--- src/rtl/audio_pkg.sv ---
// Shared definitions for the audio encode/decode datapath.
//   state_e    : frame-controller state encoding
//   PCM_W      : PCM sample width (offset binary)
//   CODE_W     : quantized code width (two's complement)
//   PCM_OFFSET : offset-binary zero point
//   CODE_MAX / CODE_MIN : saturation limits of the quantized code
package audio_pkg;

    typedef enum logic [1:0] {
        IDLE  = 2'd0,
        RUN   = 2'd1,
        DRAIN = 2'd2,
        DONE  = 2'd3
    } state_e;

    localparam int          PCM_W      = 16;
    localparam int          CODE_W     = 4;
    localparam logic [15:0] PCM_OFFSET = 16'h8000;
    localparam int          CODE_MAX   = 7;
    localparam int          CODE_MIN   = -8;

endpackage

--- src/rtl/fwd_quan.sv ---
// Forward quantizer (combinational).
//   pcm  [15:0] in  : offset-binary PCM sample
//   code [3:0]  out : rounded, saturated two's-complement code
// code = sat(((pcm - 0x8000) + 2^(SHIFT-1)) >>> SHIFT), round half up.
// Counterpart of the inverse quantizer on the decode path.
module fwd_quan
    import audio_pkg::*;
#(
    parameter int SHIFT = 12
) (
    input  logic [PCM_W-1:0]  pcm,
    output logic [CODE_W-1:0] code
);

    // 17 bits are enough: the largest sum is 32767 + 2048 with no overflow.
    localparam logic signed [PCM_W:0] ROUND = (PCM_W+1)'(1) <<< (SHIFT - 1);
    localparam logic signed [PCM_W:0] R_MAX = (PCM_W+1)'(CODE_MAX);
    localparam logic signed [PCM_W:0] R_MIN = (PCM_W+1)'(CODE_MIN);

    logic [PCM_W-1:0]        s;
    logic signed [PCM_W:0]   s_ext;
    logic signed [PCM_W:0]   sum;
    logic signed [PCM_W:0]   r;

    always_comb begin
        // Inverting the MSB turns offset binary into two's complement.
        s     = pcm ^ PCM_OFFSET;
        s_ext = signed'({s[PCM_W-1], s});
        sum   = s_ext + ROUND;
        r     = sum >>> SHIFT;
        if (r > R_MAX) begin
            code = CODE_W'(CODE_MAX);
        end else if (r < R_MIN) begin
            code = CODE_W'(CODE_MIN);
        end else begin
            code = r[CODE_W-1:0];
        end
    end

endmodule

--- src/rtl/quan_frame_ctrl.sv ---
// Forward-quantization frame controller.
// On start, reads FRAME_LEN PCM samples from the sample BRAM, quantizes each
// to a 4-bit code and writes it to the code BRAM at the same address, then
// pulses intr for one cycle.
//   clk_in, rst          : clock, synchronous active-high reset
//   start                : frame request (honoured only in IDLE)
//   busy, intr           : activity flag, one-cycle frame-done pulse
//   en_pcm, addr_pcm     : PCM BRAM read port (1-cycle latency)
//   pcm_data             : PCM read data, offset binary
//   ena_q, wea_q,
//   addra_q, dina_q      : code BRAM write port
module quan_frame_ctrl
    import audio_pkg::*;
#(
    parameter int FRAME_LEN = 256,
    parameter int ADDR_W    = 9,
    parameter int SHIFT     = 12
) (
    input  logic              clk_in,
    input  logic              rst,
    input  logic              start,
    output logic              busy,
    output logic              intr,
    output logic              en_pcm,
    output logic [ADDR_W-1:0] addr_pcm,
    input  logic [PCM_W-1:0]  pcm_data,
    output logic              ena_q,
    output logic              wea_q,
    output logic [ADDR_W-1:0] addra_q,
    output logic [CODE_W-1:0] dina_q
);

    localparam logic [ADDR_W-1:0] LAST_ADDR = ADDR_W'(FRAME_LEN - 1);

    state_e              state_q, state_d;
    logic [ADDR_W-1:0]   addr_q, addr_d;
    logic                drain_q, drain_d;

    // Stage 1: read-valid and address aligned with pcm_data.
    logic                rd_valid_q, rd_valid_d;
    logic [ADDR_W-1:0]   rd_addr_q, rd_addr_d;

    // Stage 2: registered write port.
    logic                wr_en_q, wr_en_d;
    logic [ADDR_W-1:0]   wr_addr_q, wr_addr_d;
    logic [CODE_W-1:0]   code_q, code_d;

    logic [CODE_W-1:0]   code_comb;

    fwd_quan #(
        .SHIFT (SHIFT)
    ) u_fwd_quan (
        .pcm  (pcm_data),
        .code (code_comb)
    );

    always_comb begin
        state_d = state_q;
        addr_d  = addr_q;
        drain_d = 1'b0;
        case (state_q)
            IDLE: begin
                addr_d = '0;
                if (start) begin
                    state_d = RUN;
                end
            end
            RUN: begin
                if (addr_q == LAST_ADDR) begin
                    addr_d  = '0;
                    state_d = DRAIN;
                end else begin
                    addr_d = addr_q + 1'b1;
                end
            end
            DRAIN: begin
                // Two cycles let the last read and its write clear the pipe.
                drain_d = 1'b1;
                if (drain_q) begin
                    state_d = DONE;
                    drain_d = 1'b0;
                end
            end
            DONE: begin
                state_d = IDLE;
            end
            default: begin
                state_d = IDLE;
                addr_d  = '0;
            end
        endcase
    end

    always_comb begin
        rd_valid_d = (state_q == RUN);
        rd_addr_d  = addr_q;
        wr_en_d    = rd_valid_q;
        wr_addr_d  = rd_addr_q;
        code_d     = rd_valid_q ? code_comb : code_q;
    end

    always_ff @(posedge clk_in) begin
        if (rst) begin
            state_q    <= IDLE;
            addr_q     <= '0;
            drain_q    <= 1'b0;
            rd_valid_q <= 1'b0;
            rd_addr_q  <= '0;
            wr_en_q    <= 1'b0;
            wr_addr_q  <= '0;
            code_q     <= '0;
        end else begin
            state_q    <= state_d;
            addr_q     <= addr_d;
            drain_q    <= drain_d;
            rd_valid_q <= rd_valid_d;
            rd_addr_q  <= rd_addr_d;
            wr_en_q    <= wr_en_d;
            wr_addr_q  <= wr_addr_d;
            code_q     <= code_d;
        end
    end

    assign busy     = (state_q != IDLE);
    assign intr     = (state_q == DONE);
    assign en_pcm   = (state_q == RUN);
    assign addr_pcm = addr_q;
    assign wea_q    = wr_en_q;
    assign ena_q    = wr_en_q;
    assign addra_q  = wr_addr_q;
    assign dina_q   = code_q;

endmodule

--- config.mk ---
export PLATFORM = asap7
export DESIGN_NAME = quan_frame_ctrl
export DESIGN_NICKNAME = d
export VERILOG_FILES = /design/src/rtl/audio_pkg.sv /design/src/rtl/fwd_quan.sv /design/src/rtl/quan_frame_ctrl.sv
export SDC_FILE = /design/constraint.sdc
export NUM_CORES = 1
export LEC_CHECK = 0
export BUFFER_PORTS_ARGS = -buffer_cell BUFx2_ASAP7_75t_R
export CORE_MARGIN = 1
export CORE_UTILIZATION = 40
export CORNER = BC
export CTS_CLUSTER_DIAMETER = 20
export DETAILED_ROUTE_END_ITERATION = 8
export GPL_TIMING_DRIVEN = 0
export PLACE_DENSITY = 0.67
export SLEW_MARGIN = 20
export SYNTH_ARGS = -nofsm -noshare
export SYNTH_HDL_FRONTEND = slang
export SYNTH_SLANG_ARGS = --single-unit
--- constraint.sdc ---
# times in ps, capacitances in fF
create_clock -name clk_in -period 190 [get_ports clk_in]
set_input_delay 9.5 -clock clk_in [delete_from_list [all_inputs] [get_ports clk_in]]
set_output_delay 9.5 -clock clk_in [all_outputs]
set_load 1 [all_outputs]
# == Word level (Yosys, flattened, before mapping) ==
# Cells that the tools add are included.
# Widths: inputs -> output; s select.
# word_totals
regBits,36
output_inout_bits,27
elab_cells,35
# classes
add_sub_neg,2
n_lt_le_gt_ge,2
eq_ne,7
muxes,9
bitwise,2
reduce_logical,5
# op_table
cell,count
$pmux 9 s2,1
$add 16x13->17 const B,1
$add 9x1->9 const B,1
$eq 9x8->1 const B,1
$mux 9,1
$mux 4,2
$pmux 2 s4,1
$mux 2,3
$gt 5x4->1 const B,1
$lt 5x4->1 const B,1
$eq 2x2->1 const B,2
$ne 2x2->1 const B,2
$reduce_bool 2->1,2
$reduce_and 3->1,1
$eq 2x1->1 const B,1
$logic_not 2->1,1
$ne 2x1->1 const B,1
$not 1->1,2
$reduce_or 2->1,1
$mux 1,1

# == Depth between registers and ports, before layout ==
# Gate-level depths: netlist (run 1).
# depth
depth_word,5
depth_mapped,5

# == By module ==
# Synthesis (run 1) repeated with hierarchy kept, for this count alone.
# unflattened
cells_unflattened,159
area_unflattened_um2,20.893
# by_module_without_submodules
module,n_inst,cells_each,area_per_inst_um2,seq_area_each_um2
quan_frame_ctrl,1,146,19.668,10.498
fwd_quan,1,13,1.225,0.000

# == Least setup slack after synthesis (run 1) ==
# No wires, ideal clock.
# synth_timing
path_type,reg-to-reg
startpoint,register addr_q[3] (netlist: addr_pcm[3])
endpoint,register state_q[0]
setup_ps,10.1
arrival_time_ps,182.4
required_time_ps,179.9
slack_ps,-2.5
path_stages_with_launch,5
path_buffers,0
period_less_slack_ps,192.5
cell_sequence,DFFHQNx1 > OR5x1 > OR3x1 > OR4x1 > OA211x2
# synth_via
elab_chain_cells,3
# synth_lines
element,line_no,rtl
start: declaration,quan_frame_ctrl.sv:36,"logic [ADDR_W-1:0] addr_q, addr_d;"
start signal: assignment,quan_frame_ctrl.sv:114,addr_q <= addr_d;
$eq 9x8->1,quan_frame_ctrl.sv:69,if (addr_q == LAST_ADDR) begin
$ne 2x1->1 (no line),--,
$reduce_and 3->1 (no line),--,
end signal: assignment,quan_frame_ctrl.sv:113,state_q <= state_d;
end: declaration,quan_frame_ctrl.sv:35,"state_e state_q, state_d;"
# No other way between the ends.
# A chain may end at the register's enable or synchronous reset.

# == Worst setup path in the final report (run 1) ==
# Same ends and word-level chain as after synthesis.

==> impl_metrics.tcl, run 1 <==
set metrics [dict create \
    seqCellArea_um2 10.5 \
    portBuffers 34 \
    cts_tree "built" \
    grt_pass1_wl_um 538 \
    combPwrFrac 0.081 \
    syn_avg_cell_area_um2 0.127 \
    min_period_ps 185 \
    syn_nets 186 \
    cp-start-kind "flip-flop" \
    die_area_um2 86.2 \
    start_util 0.418 \
    sequentialPowerShare 0.533 \
    final_util 0.522 \
    skew_ps 3.72 \
    p_int_mw 0.423 \
    ctsRootBufferMaster "BUFx2" \
    nFillCells 256 \
    worstSetupPathType "flip-flop to flip-flop" \
    worstPathArrival_ps 222 \
    rr_startpoint "addr_pcm[3]$_SDFFE_PP0P_" \
    worstPathCellList "OR5x1 -> OR3x1 -> OR4x1 -> OA211x2" \
    netlist_instances 167 \
    dr.pass1.iters 2 \
    critPathSlowestCell "DFFHQNx2" \
    fmax_ghz 5.42 \
    multi_input_area_um2 8.54 \
    hpwl_um 239 \
    synth-seq-cells 36 \
    yosys-top-cells-count "DFFHQNx1, INVx1, NOR2x1" \
    min_from "start" \
    power.leakage_nw 15.8 \
    pwr-share-clk 0.386 \
    gp_congestion 0.501 \
    antennaDiodeCount 0 \
    synth.most_common_cell "DFFHQNx1" \
    hold_path_class "primary input to flip-flop" \
    htree_levels 2 \
    power.density_nw_per_um2 20800 \
    place_area_um2 25.2 \
    nets 231 \
    synth_top_area_share 0.495 \
    final_area_um2 26.5 \
    rsz0062_at_grt "no" \
    wirelength_um 321 \
    m2_length_um 137 \
    sw_frac_of_total 0.232 \
    wl_per_cell_um 1.21 \
    synth_area_leaders "DFFHQNx1, NOR2x1, INVx1" \
    synth.distinct_cells 20 \
    synth_largest_area_cell "DFFHQNx1" \
    viasPerCell 5.24 \
    wl_m4_um 33 \
    yosysWarnings 1 \
    max_cap_violations 0 \
    crit_path_end_kind "flip-flop" \
    ys.flop_type "DFFHQNx1" \
    timing.slew.headroom 0.831 \
    dr_wl_m3_um 136 \
    grt_pass1_vias 1278 \
    crit_start "addr_pcm[3]$_SDFFE_PP0P_" \
    status "completed" \
    final_max_slew_viol_count 0 \
    ios 46 \
    vias 1388 \
    syn2layout_area_growth_pct 24.9 \
    crit_fanout 6 \
    postRouteAntennaNets 0 \
    peakVddDrop_mv 4.12 \
    grt_overflow_total 0 \
    cts.clk_slew.worst_paths_ps 26 \
    syn-cell-area_um2 21.2 \
    grt_use_total 0.0490 \
    layout-drive-gt1-share 0.357 \
    insertion_delay_ps 38 \
    initialDrtViolationCount 11 \
    worstPathRequired_ps 228 \
    async_flop_share 0 \
    finalSetupViolCount 0 \
    die_y_um 9.28 \
    drc 0 \
    ys_seq_area_frac 0.495 \
    core_um2 50.8 \
    clockBufferDepth 2 \
    cts_buffers 5 \
    hold_viol_final 0 \
    tightest_slew_ps 54.1 \
    switchingPower_mw 0.128 \
    die_w_um 9.28 \
    cp_slowest_stage_delay_ps 55 \
    clock-sinks 36 \
    fin_crit_sh 0.971 \
    fp-row-count 26 \
    grt_max_degree 13 \
]
[worst paths after layout]
kind,endpoint,slack (ps),depth (start not counted)
hold reg to reg,addra_q[5]$_SDFF_PP0_,33,1
hold / removal,state_q[0]$_SDFFE_PP0P_,4,3
setup / recovery,state_q[0]$_SDFFE_PP0P_,5,4
setup reg to reg,state_q[0]$_SDFFE_PP0P_,5,4
[through the flow]
stage	TNS, ps	setup WS (ps)	total power, mW	hold slack [ps]	std cells
2_1_floorplan	-1.34	-1.34	0.335	25.4	167
3_3_place_gp	-9.13	-9.13	0.348	32.9	253
3_5_place_dp	-9.17	-9.17	0.348	33.1	253
4_1_cts	0	6.23	0.554	3.31	265
5_1_grt	0	0.673	0.565	1.86	265
6_report	0	5.45	0.550	4.16	265
[metal layers]
| metal | vias to the layer above | global-route usage | share of wire |
|---|---|---|---|
| M5 | 0 | 0.0202 | 0.037 |
| M6 | 0 | 0 | 0 |
| M2 | 685 | 0.104 | 0.43 |
| M1 | 615 | - | - |
| M4 | 20 | 0.0326 | 0.10 |
| M3 | 68 | 0.0854 | 0.42 |
| M7 | - | 0 | 0 |
[sequential cells by signal, indices dropped and copies added (netlist names)]
signal      count
drain_q         1
addra_q         9
addr_pcm        9
rd_valid_q      1
dina_q          4
ena_q           1
rd_addr_q       9
state_q         2
[placed cells by master (no fill, tap or decap), drive strengths merged]
cell / n
AND3: 5
OA211: 4
BUF: 54
NAND3: 2
OR3: 7
OR4: 7
AOI211: 1
AO21: 11
NOR2: 22
AND2: 3
DFFHQN: 36
AOI21: 4
OR5: 1
INV: 34
OR2: 6
AND4: 2
OAI21: 2
OA21: 5
NAND2: 7
[area by class of cell]
| cell class | instances | share of cell area |
|---|---|---|
| buffer | 9 | 0.0275 |
| clock buffer | 7 | 0.0314 |
| clock inverter | 1 | 0.00385 |
| inverter | 33 | 0.0545 |
| multi-input combinational | 89 | 0.323 |
| sequential | 36 | 0.398 |
| tap | 52 | 0.0572 |
| timing repair buffer | 38 | 0.105 |
[worst max-delay path: cells and delay by family (launching register included)]
family | cells | cell delay (ps)
AO/OA/AOI/OAI | 1 | 28
flip-flops | 1 | 55
AND/OR/NAND/NOR | 3 | 100
[power by group through the flow]
stage	logic [mW]	clock network [mW]	registers [mW]
after floorplan	0.0310	0	0.304
after CTS	0.0449	0.216	0.293
after global placement	0.0433	0	0.305
final	0.0446	0.212	0.293
after detailed placement	0.0435	0	0.305
after global routing	0.0467	0.225	0.294
[logic make-up after synthesis]
kind of cell / Yosys count / synth area share
DFF: 36 / 0.495
and+or+nand+nor: 62 / 0.270
AOI/OAI and AO/OA: 27 / 0.133
buffers and inverters: 42 / 0.102
[timing repair]
item / 4_1_cts / 5_1_grt
endpoints found under the setup margin: 3 / 0
hold buffers: 3 / 0
setup buffers: 1 / 0
gates resized for setup: 3 / 0
hold endpoints to repair: 4 / 0
Note: power is estimated with default switching activity, not from simulation.
==> inputs of run 2 (changes only) <==
--- a/config.mk
+++ b/config.mk
@@ -6,7 +6,7 @@
 export NUM_CORES = 1
 export LEC_CHECK = 0
 export BUFFER_PORTS_ARGS = -buffer_cell BUFx2_ASAP7_75t_R
-export CORE_MARGIN = 1
+export CORE_MARGIN = 1.2
 export CORE_UTILIZATION = 40
 export CORNER = BC
 export CTS_CLUSTER_DIAMETER = 20
==> run 2 against run 1 <==
First-iteration DRC count up 130%. Clock skew up 0.29 ps. Highest routed layer unchanged. Non-clock buffer count up 1. Critical endpoint unchanged. Sequential power about the same.
==> impl_metrics.tcl, run 2 (synthesis results as in run 1) <==
set metrics [dict create \
    status "completed" \
    gp_congestion 0.485 \
    insertion_delay_ps 39 \
    initialDrtViolationCount 25 \
    clock-sinks 36 \
    cp-start-kind "flip-flop" \
    htree_levels 2 \
    seqCellArea_um2 10.5 \
    crit_fanout 6 \
    postRouteAntennaNets 0 \
    switchingPower_mw 0.130 \
    die_y_um 9.68 \
    peakVddDrop_mv 4.74 \
    worstPathRequired_ps 228 \
    max_cap_violations 0 \
    place_area_um2 25.2 \
    grt_use_total 0.0492 \
    cts.clk_slew.worst_paths_ps 27 \
    die_w_um 9.68 \
    instances_no_fill 266 \
    vias 1399 \
    min_period_ps 183 \
    dp.cells 253 \
    nets 232 \
    nFillCells 288 \
    wl_per_cell_um 1.29 \
    power.density_nw_per_um2 20800 \
    cts_buffers 5 \
    finalSetupViolCount 0 \
    die_area_um2 93.7 \
    wirelength_um 344 \
    combPwrFrac 0.085 \
    grt_pass1_wl_um 572 \
    hpwl_um 249 \
    crit_path_end_kind "flip-flop" \
    grt_pass1_vias 1371 \
    multi_input_area_um2 8.54 \
    skew_ps 4.01 \
    grt_max_degree 13 \
    ctsRootBufferMaster "BUFx2" \
    antennaDiodeCount 0 \
    power.leakage_nw 15.9 \
    syn2layout_area_growth_pct 25.3 \
    mostFrequentLayoutCells "BUFx2, INVx1, DFFHQNx1" \
    sequentialPowerShare 0.529 \
    timing.slew.headroom 0.832 \
    grt_overflow_total 0 \
    dr_wl_m3_um 146 \
    tightest_slew_ps 53.8 \
    p_int_mw 0.424 \
    rsz0062_at_grt "no" \
    ios 46 \
    viasPerCell 5.26 \
    pwr-share-clk 0.386 \
    final_area_um2 26.6 \
    m2_length_um 137 \
    wl_m4_um 38 \
    drc 0 \
    layout-drive-gt1-share 0.360 \
    portBuffers 34 \
    start_util 0.418 \
    layout_commonest_cell "BUFx2" \
    fin_crit_sh 0.963 \
    worstSetupPathType "flip-flop to flip-flop" \
    cts_tree "built" \
    hold_path_class "primary input to flip-flop" \
    final_max_slew_viol_count 0 \
    hold_viol_final 0 \
    fmax_ghz 5.47 \
    core_um2 50.8 \
    worstPathArrival_ps 221 \
    fp-row-count 26 \
    dr.pass1.iters 2 \
    sw_frac_of_total 0.234 \
    clockBufferDepth 2 \
]
==> run 2: per-stage QoR <==
stage               TNS [ps]  power, mW  setup slack [ps]  hold slack, ps  utilization
floorplan              -1.34      0.335             -1.34            25.4            -
global route               0      0.568              3.14            1.76        0.523
CTS                        0      0.557              8.83            2.49        0.523
detailed placement     -9.22      0.348             -9.22            33.1        0.496
finish                     0      0.553              7.08            3.39        0.523
global placement       -9.24      0.348             -9.24            32.9        0.496
==> run 2: cell type report <==
cell class                      count  share of cell area
Buffer                              9              0.0274
Timing Repair Buffer               39               0.108
Inverter                           33              0.0543
Sequential cell                    36               0.397
Multi-Input combinational cell     89               0.321
Clock buffer                        7              0.0313
Clock inverter                      1             0.00384
Tap cell                           52              0.0570
==> run 2: power groups by stage <==
stage | clock network, mW | logic [mW] | registers [mW]
after floorplan | 0 | 0.0310 | 0.304
after global placement | 0 | 0.0434 | 0.305
after detailed placement | 0 | 0.0435 | 0.305
after CTS | 0.217 | 0.0473 | 0.292
after global routing | 0.225 | 0.0496 | 0.293
final | 0.214 | 0.0471 | 0.292
==> run 2: layer usage <==
metal,vias up,share of wire,GRT usage
M2,702,0.40,0.0968
M7,-,0,0
M1,617,-,-
M5,0,0.058,0.0228
M3,60,0.42,0.0883
M4,20,0.11,0.0349
M6,0,0,0
==> run 2: timing repair <==
action                                  CTS  global route
setup buffers                             2             0
hold buffers                              3             0
resized for setup                         3             0
endpoints found under the setup margin    3             0
hold endpoints to repair                  4             0
==> run 2: worst paths after layout <==
check / from / endpoint / slack [ps] / cells after the start
setup / recovery: addr_pcm[3]$_SDFFE_PP0P_ / state_q[0]$_SDFFE_PP0P_ / 7 / 4
hold reg to reg: rd_addr_q[4]$_SDFF_PP0_ / addra_q[4]$_SDFF_PP0_ / 33 / 1
setup reg to reg: addr_pcm[3]$_SDFFE_PP0P_ / state_q[0]$_SDFFE_PP0P_ / 7 / 4
hold / removal: start / state_q[0]$_SDFFE_PP0P_ / 3 / 3
==> run 2: worst max-delay path, stage by stage (launching register included) <==
cell and delay [ps]:
DFFHQNx2 55, OR5x1 37, OR3x1 30, OR4x1 32, OA211x2 28
==> inputs of run 3 (changes only) <==
--- a/config.mk
+++ b/config.mk
@@ -13,6 +13,7 @@
 export DETAILED_ROUTE_END_ITERATION = 8
 export GPL_TIMING_DRIVEN = 0
 export PLACE_DENSITY = 0.67
+export REMOVE_ABC_BUFFERS = 1
 export SLEW_MARGIN = 20
 export SYNTH_ARGS = -nofsm -noshare
 export SYNTH_HDL_FRONTEND = slang
==> run 3 against run 2 <==
The flow now finishes with violations (setup timing). Clock power fell by 26%. Sequential power rose by 2%. Non-clock buffer count fell by 2. Sequential share of layout area rose by 0.65 points. Critical endpoint unchanged. Largest power group unchanged.
==> impl_metrics.tcl, run 3 (synthesis results as in run 1) <==
set metrics [dict create \
    core_um2 50.8 \
    skew_ps 3.84 \
    worstPathCellList "OR5x1 -> OR3x1 -> OR4x1 -> OA211x2" \
    nets 230 \
    grt_use_total 0.0452 \
    syn2layout_area_growth_pct 23.8 \
    hpwl_um 233 \
    viasPerCell 5.23 \
    nFillCells 298 \
    layout_commonest_cell "BUFx2" \
    grt_pass1_vias 1333 \
    die_area_um2 93.7 \
    ios 46 \
    antennaDiodeCount 0 \
    cp_slowest_stage_delay_ps 54 \
    crit_start "addr_pcm[1]$_SDFFE_PP0P_" \
    fp-row-count 26 \
    grt_max_degree 30 \
    fin_ws_ps -0.620 \
    worstPathRequired_ps 228 \
    htree_levels 2 \
    vias 1381 \
    holdPathStages 3 \
    dr.pass1.iters 2 \
    mostFrequentLayoutCells "BUFx2, INVx1, DFFHQNx1" \
    fin_crit_sh 1.00 \
    power.leakage_nw 16.2 \
    gp_congestion 0.492 \
    wl_per_cell_um 1.20 \
    wl_m4_um 26 \
    ctsRootBufferMaster "BUFx2" \
    cts_buffers 5 \
    status "finished, violations left" \
    cts.clk_slew.worst_paths_ps 26 \
    power.density_nw_per_um2 18800 \
    rsz0062_at_grt "yes" \
    tightest_slew_ps 112 \
    clock-sinks 36 \
    fin_setup_tns_ps -0.620 \
    failed_checks "setup timing" \
    cts_tree "built" \
    finalSetupViolCount 1 \
    portBuffers 34 \
    hold_path_class "primary input to flip-flop" \
    drc 0 \
    timing.slew.headroom 0.651 \
    dp.cells 244 \
    initialDrtViolationCount 52 \
    wirelength_um 318 \
    start_util 0.418 \
    max_cap_violations 0 \
    ff2ff_setup_slack_ps -0.6 \
    worstPathArrival_ps 229 \
    hold_viol_final 0 \
    die_y_um 9.68 \
    instances_no_fill 264 \
    layout-drive-gt1-share 0.368 \
    crit_path_end_kind "flip-flop" \
    multi_input_area_um2 8.54 \
    final_max_slew_viol_count 0 \
    crit_fanout 7 \
    dr_wl_m3_um 140 \
    critPathSlowestCell "DFFHQNx2" \
    clockBufferDepth 2 \
    min_from "start" \
    rr_startpoint "addr_pcm[1]$_SDFFE_PP0P_" \
    rr_worst_depth 4 \
    grt_overflow_total 0 \
    hold_path_end "state_q[0]$_SDFFE_PP0P_" \
    grt_pass1_wl_um 535 \
    postRouteAntennaNets 0 \
    m2_length_um 128 \
    insertion_delay_ps 38 \
    r2r-end "state_q[0]$_SDFFE_PP0P_" \
    seqCellArea_um2 10.6 \
    cp-start-kind "flip-flop" \
    worstSetupPathType "flip-flop to flip-flop" \
    peakVddDrop_mv 3.86 \
    min_period_ps 191 \
    die_w_um 9.68 \
    fmax_ghz 5.25 \
]
==> run 3: cell types whose count changed in the layout (fill, tap and decap cells not counted) <==
cell	delta
BUFx6f	-1
INVx5	-1
DFFHQNx2	+3
BUFx4f	+2
BUFx12	-2
BUFx2	-9
BUFx3	+8
INVx3	+1
DFFHQNx1	-3
==> run 3: area by class of cell <==
class                      count  area share
clock buffer                   7      0.0228
sequential                    36       0.403
multi-input combinational     89       0.325
inverter                      33      0.0550
tap                           52      0.0577
timing repair buffer          46       0.133
clock inverter                 1     0.00278
==> run 3: metrics by stage <==
step                hold slack [ps]  power [mW]  setup slack (ps)  utilization  area [um^2]
floorplan                      4.23       0.328             -2.81            -         20.5
global placement               32.9       0.345             -14.0        0.482         24.5
detailed placement             33.1       0.345             -13.9        0.482         24.5
CTS                            3.77       0.497             -4.50        0.499         25.4
global route                   3.40       0.510             -5.81        0.517         26.3
finish                         5.93       0.494            -0.620        0.517         26.3
==> run 3: where the power goes <==
part | switching, mW | internal (mW)
clock | 0.0958 | 0.0635
sequential | 0.00628 | 0.290
combinational | 0.0194 | 0.0190
total | 0.121 | 0.373
==> run 3: critical path, delay by kind of cell (launching register included) <==
kind,cells,cell delay (ps)
flops,1,54
simple gates,3,106
compound gates,1,29
==> run 3: worst max path at each step <==
stage	end	slack [ps]	depth (start not counted)
2_1_floorplan	state_q[0]$_SDFFE_PP0P_	-3	4
3_3_place_gp	state_q[0]$_SDFFE_PP0P_	-14	4
3_5_place_dp	state_q[0]$_SDFFE_PP0P_	-14	4
4_1_cts	state_q[0]$_SDFFE_PP0P_	-5	4
5_1_grt	state_q[0]$_SDFFE_PP0P_	-6	4
6_report	state_q[0]$_SDFFE_PP0P_	-0.6	4
==> run 3: metal layers <==
| metal | vias to the layer above | GRT usage |
|---|---|---|
| M7 | - | 0 |
| M6 | 0 | 0 |
| M5 | 2 | 0.0275 |
| M4 | 27 | 0.0219 |
| M3 | 53 | 0.0797 |
| M2 | 686 | 0.0946 |
| M1 | 613 | - |
==> run 3: what timing repair did <==
action | 4_1_cts | 5_1_grt
gates resized for setup | 4 | 2
endpoints found under the hold margin | 2 | 0
cloned | 0 | 0
endpoints found under the setup margin | 7 | 4
pin swaps | 1 | 1
hold buffers | 2 | 0
setup buffers | 0 | 10
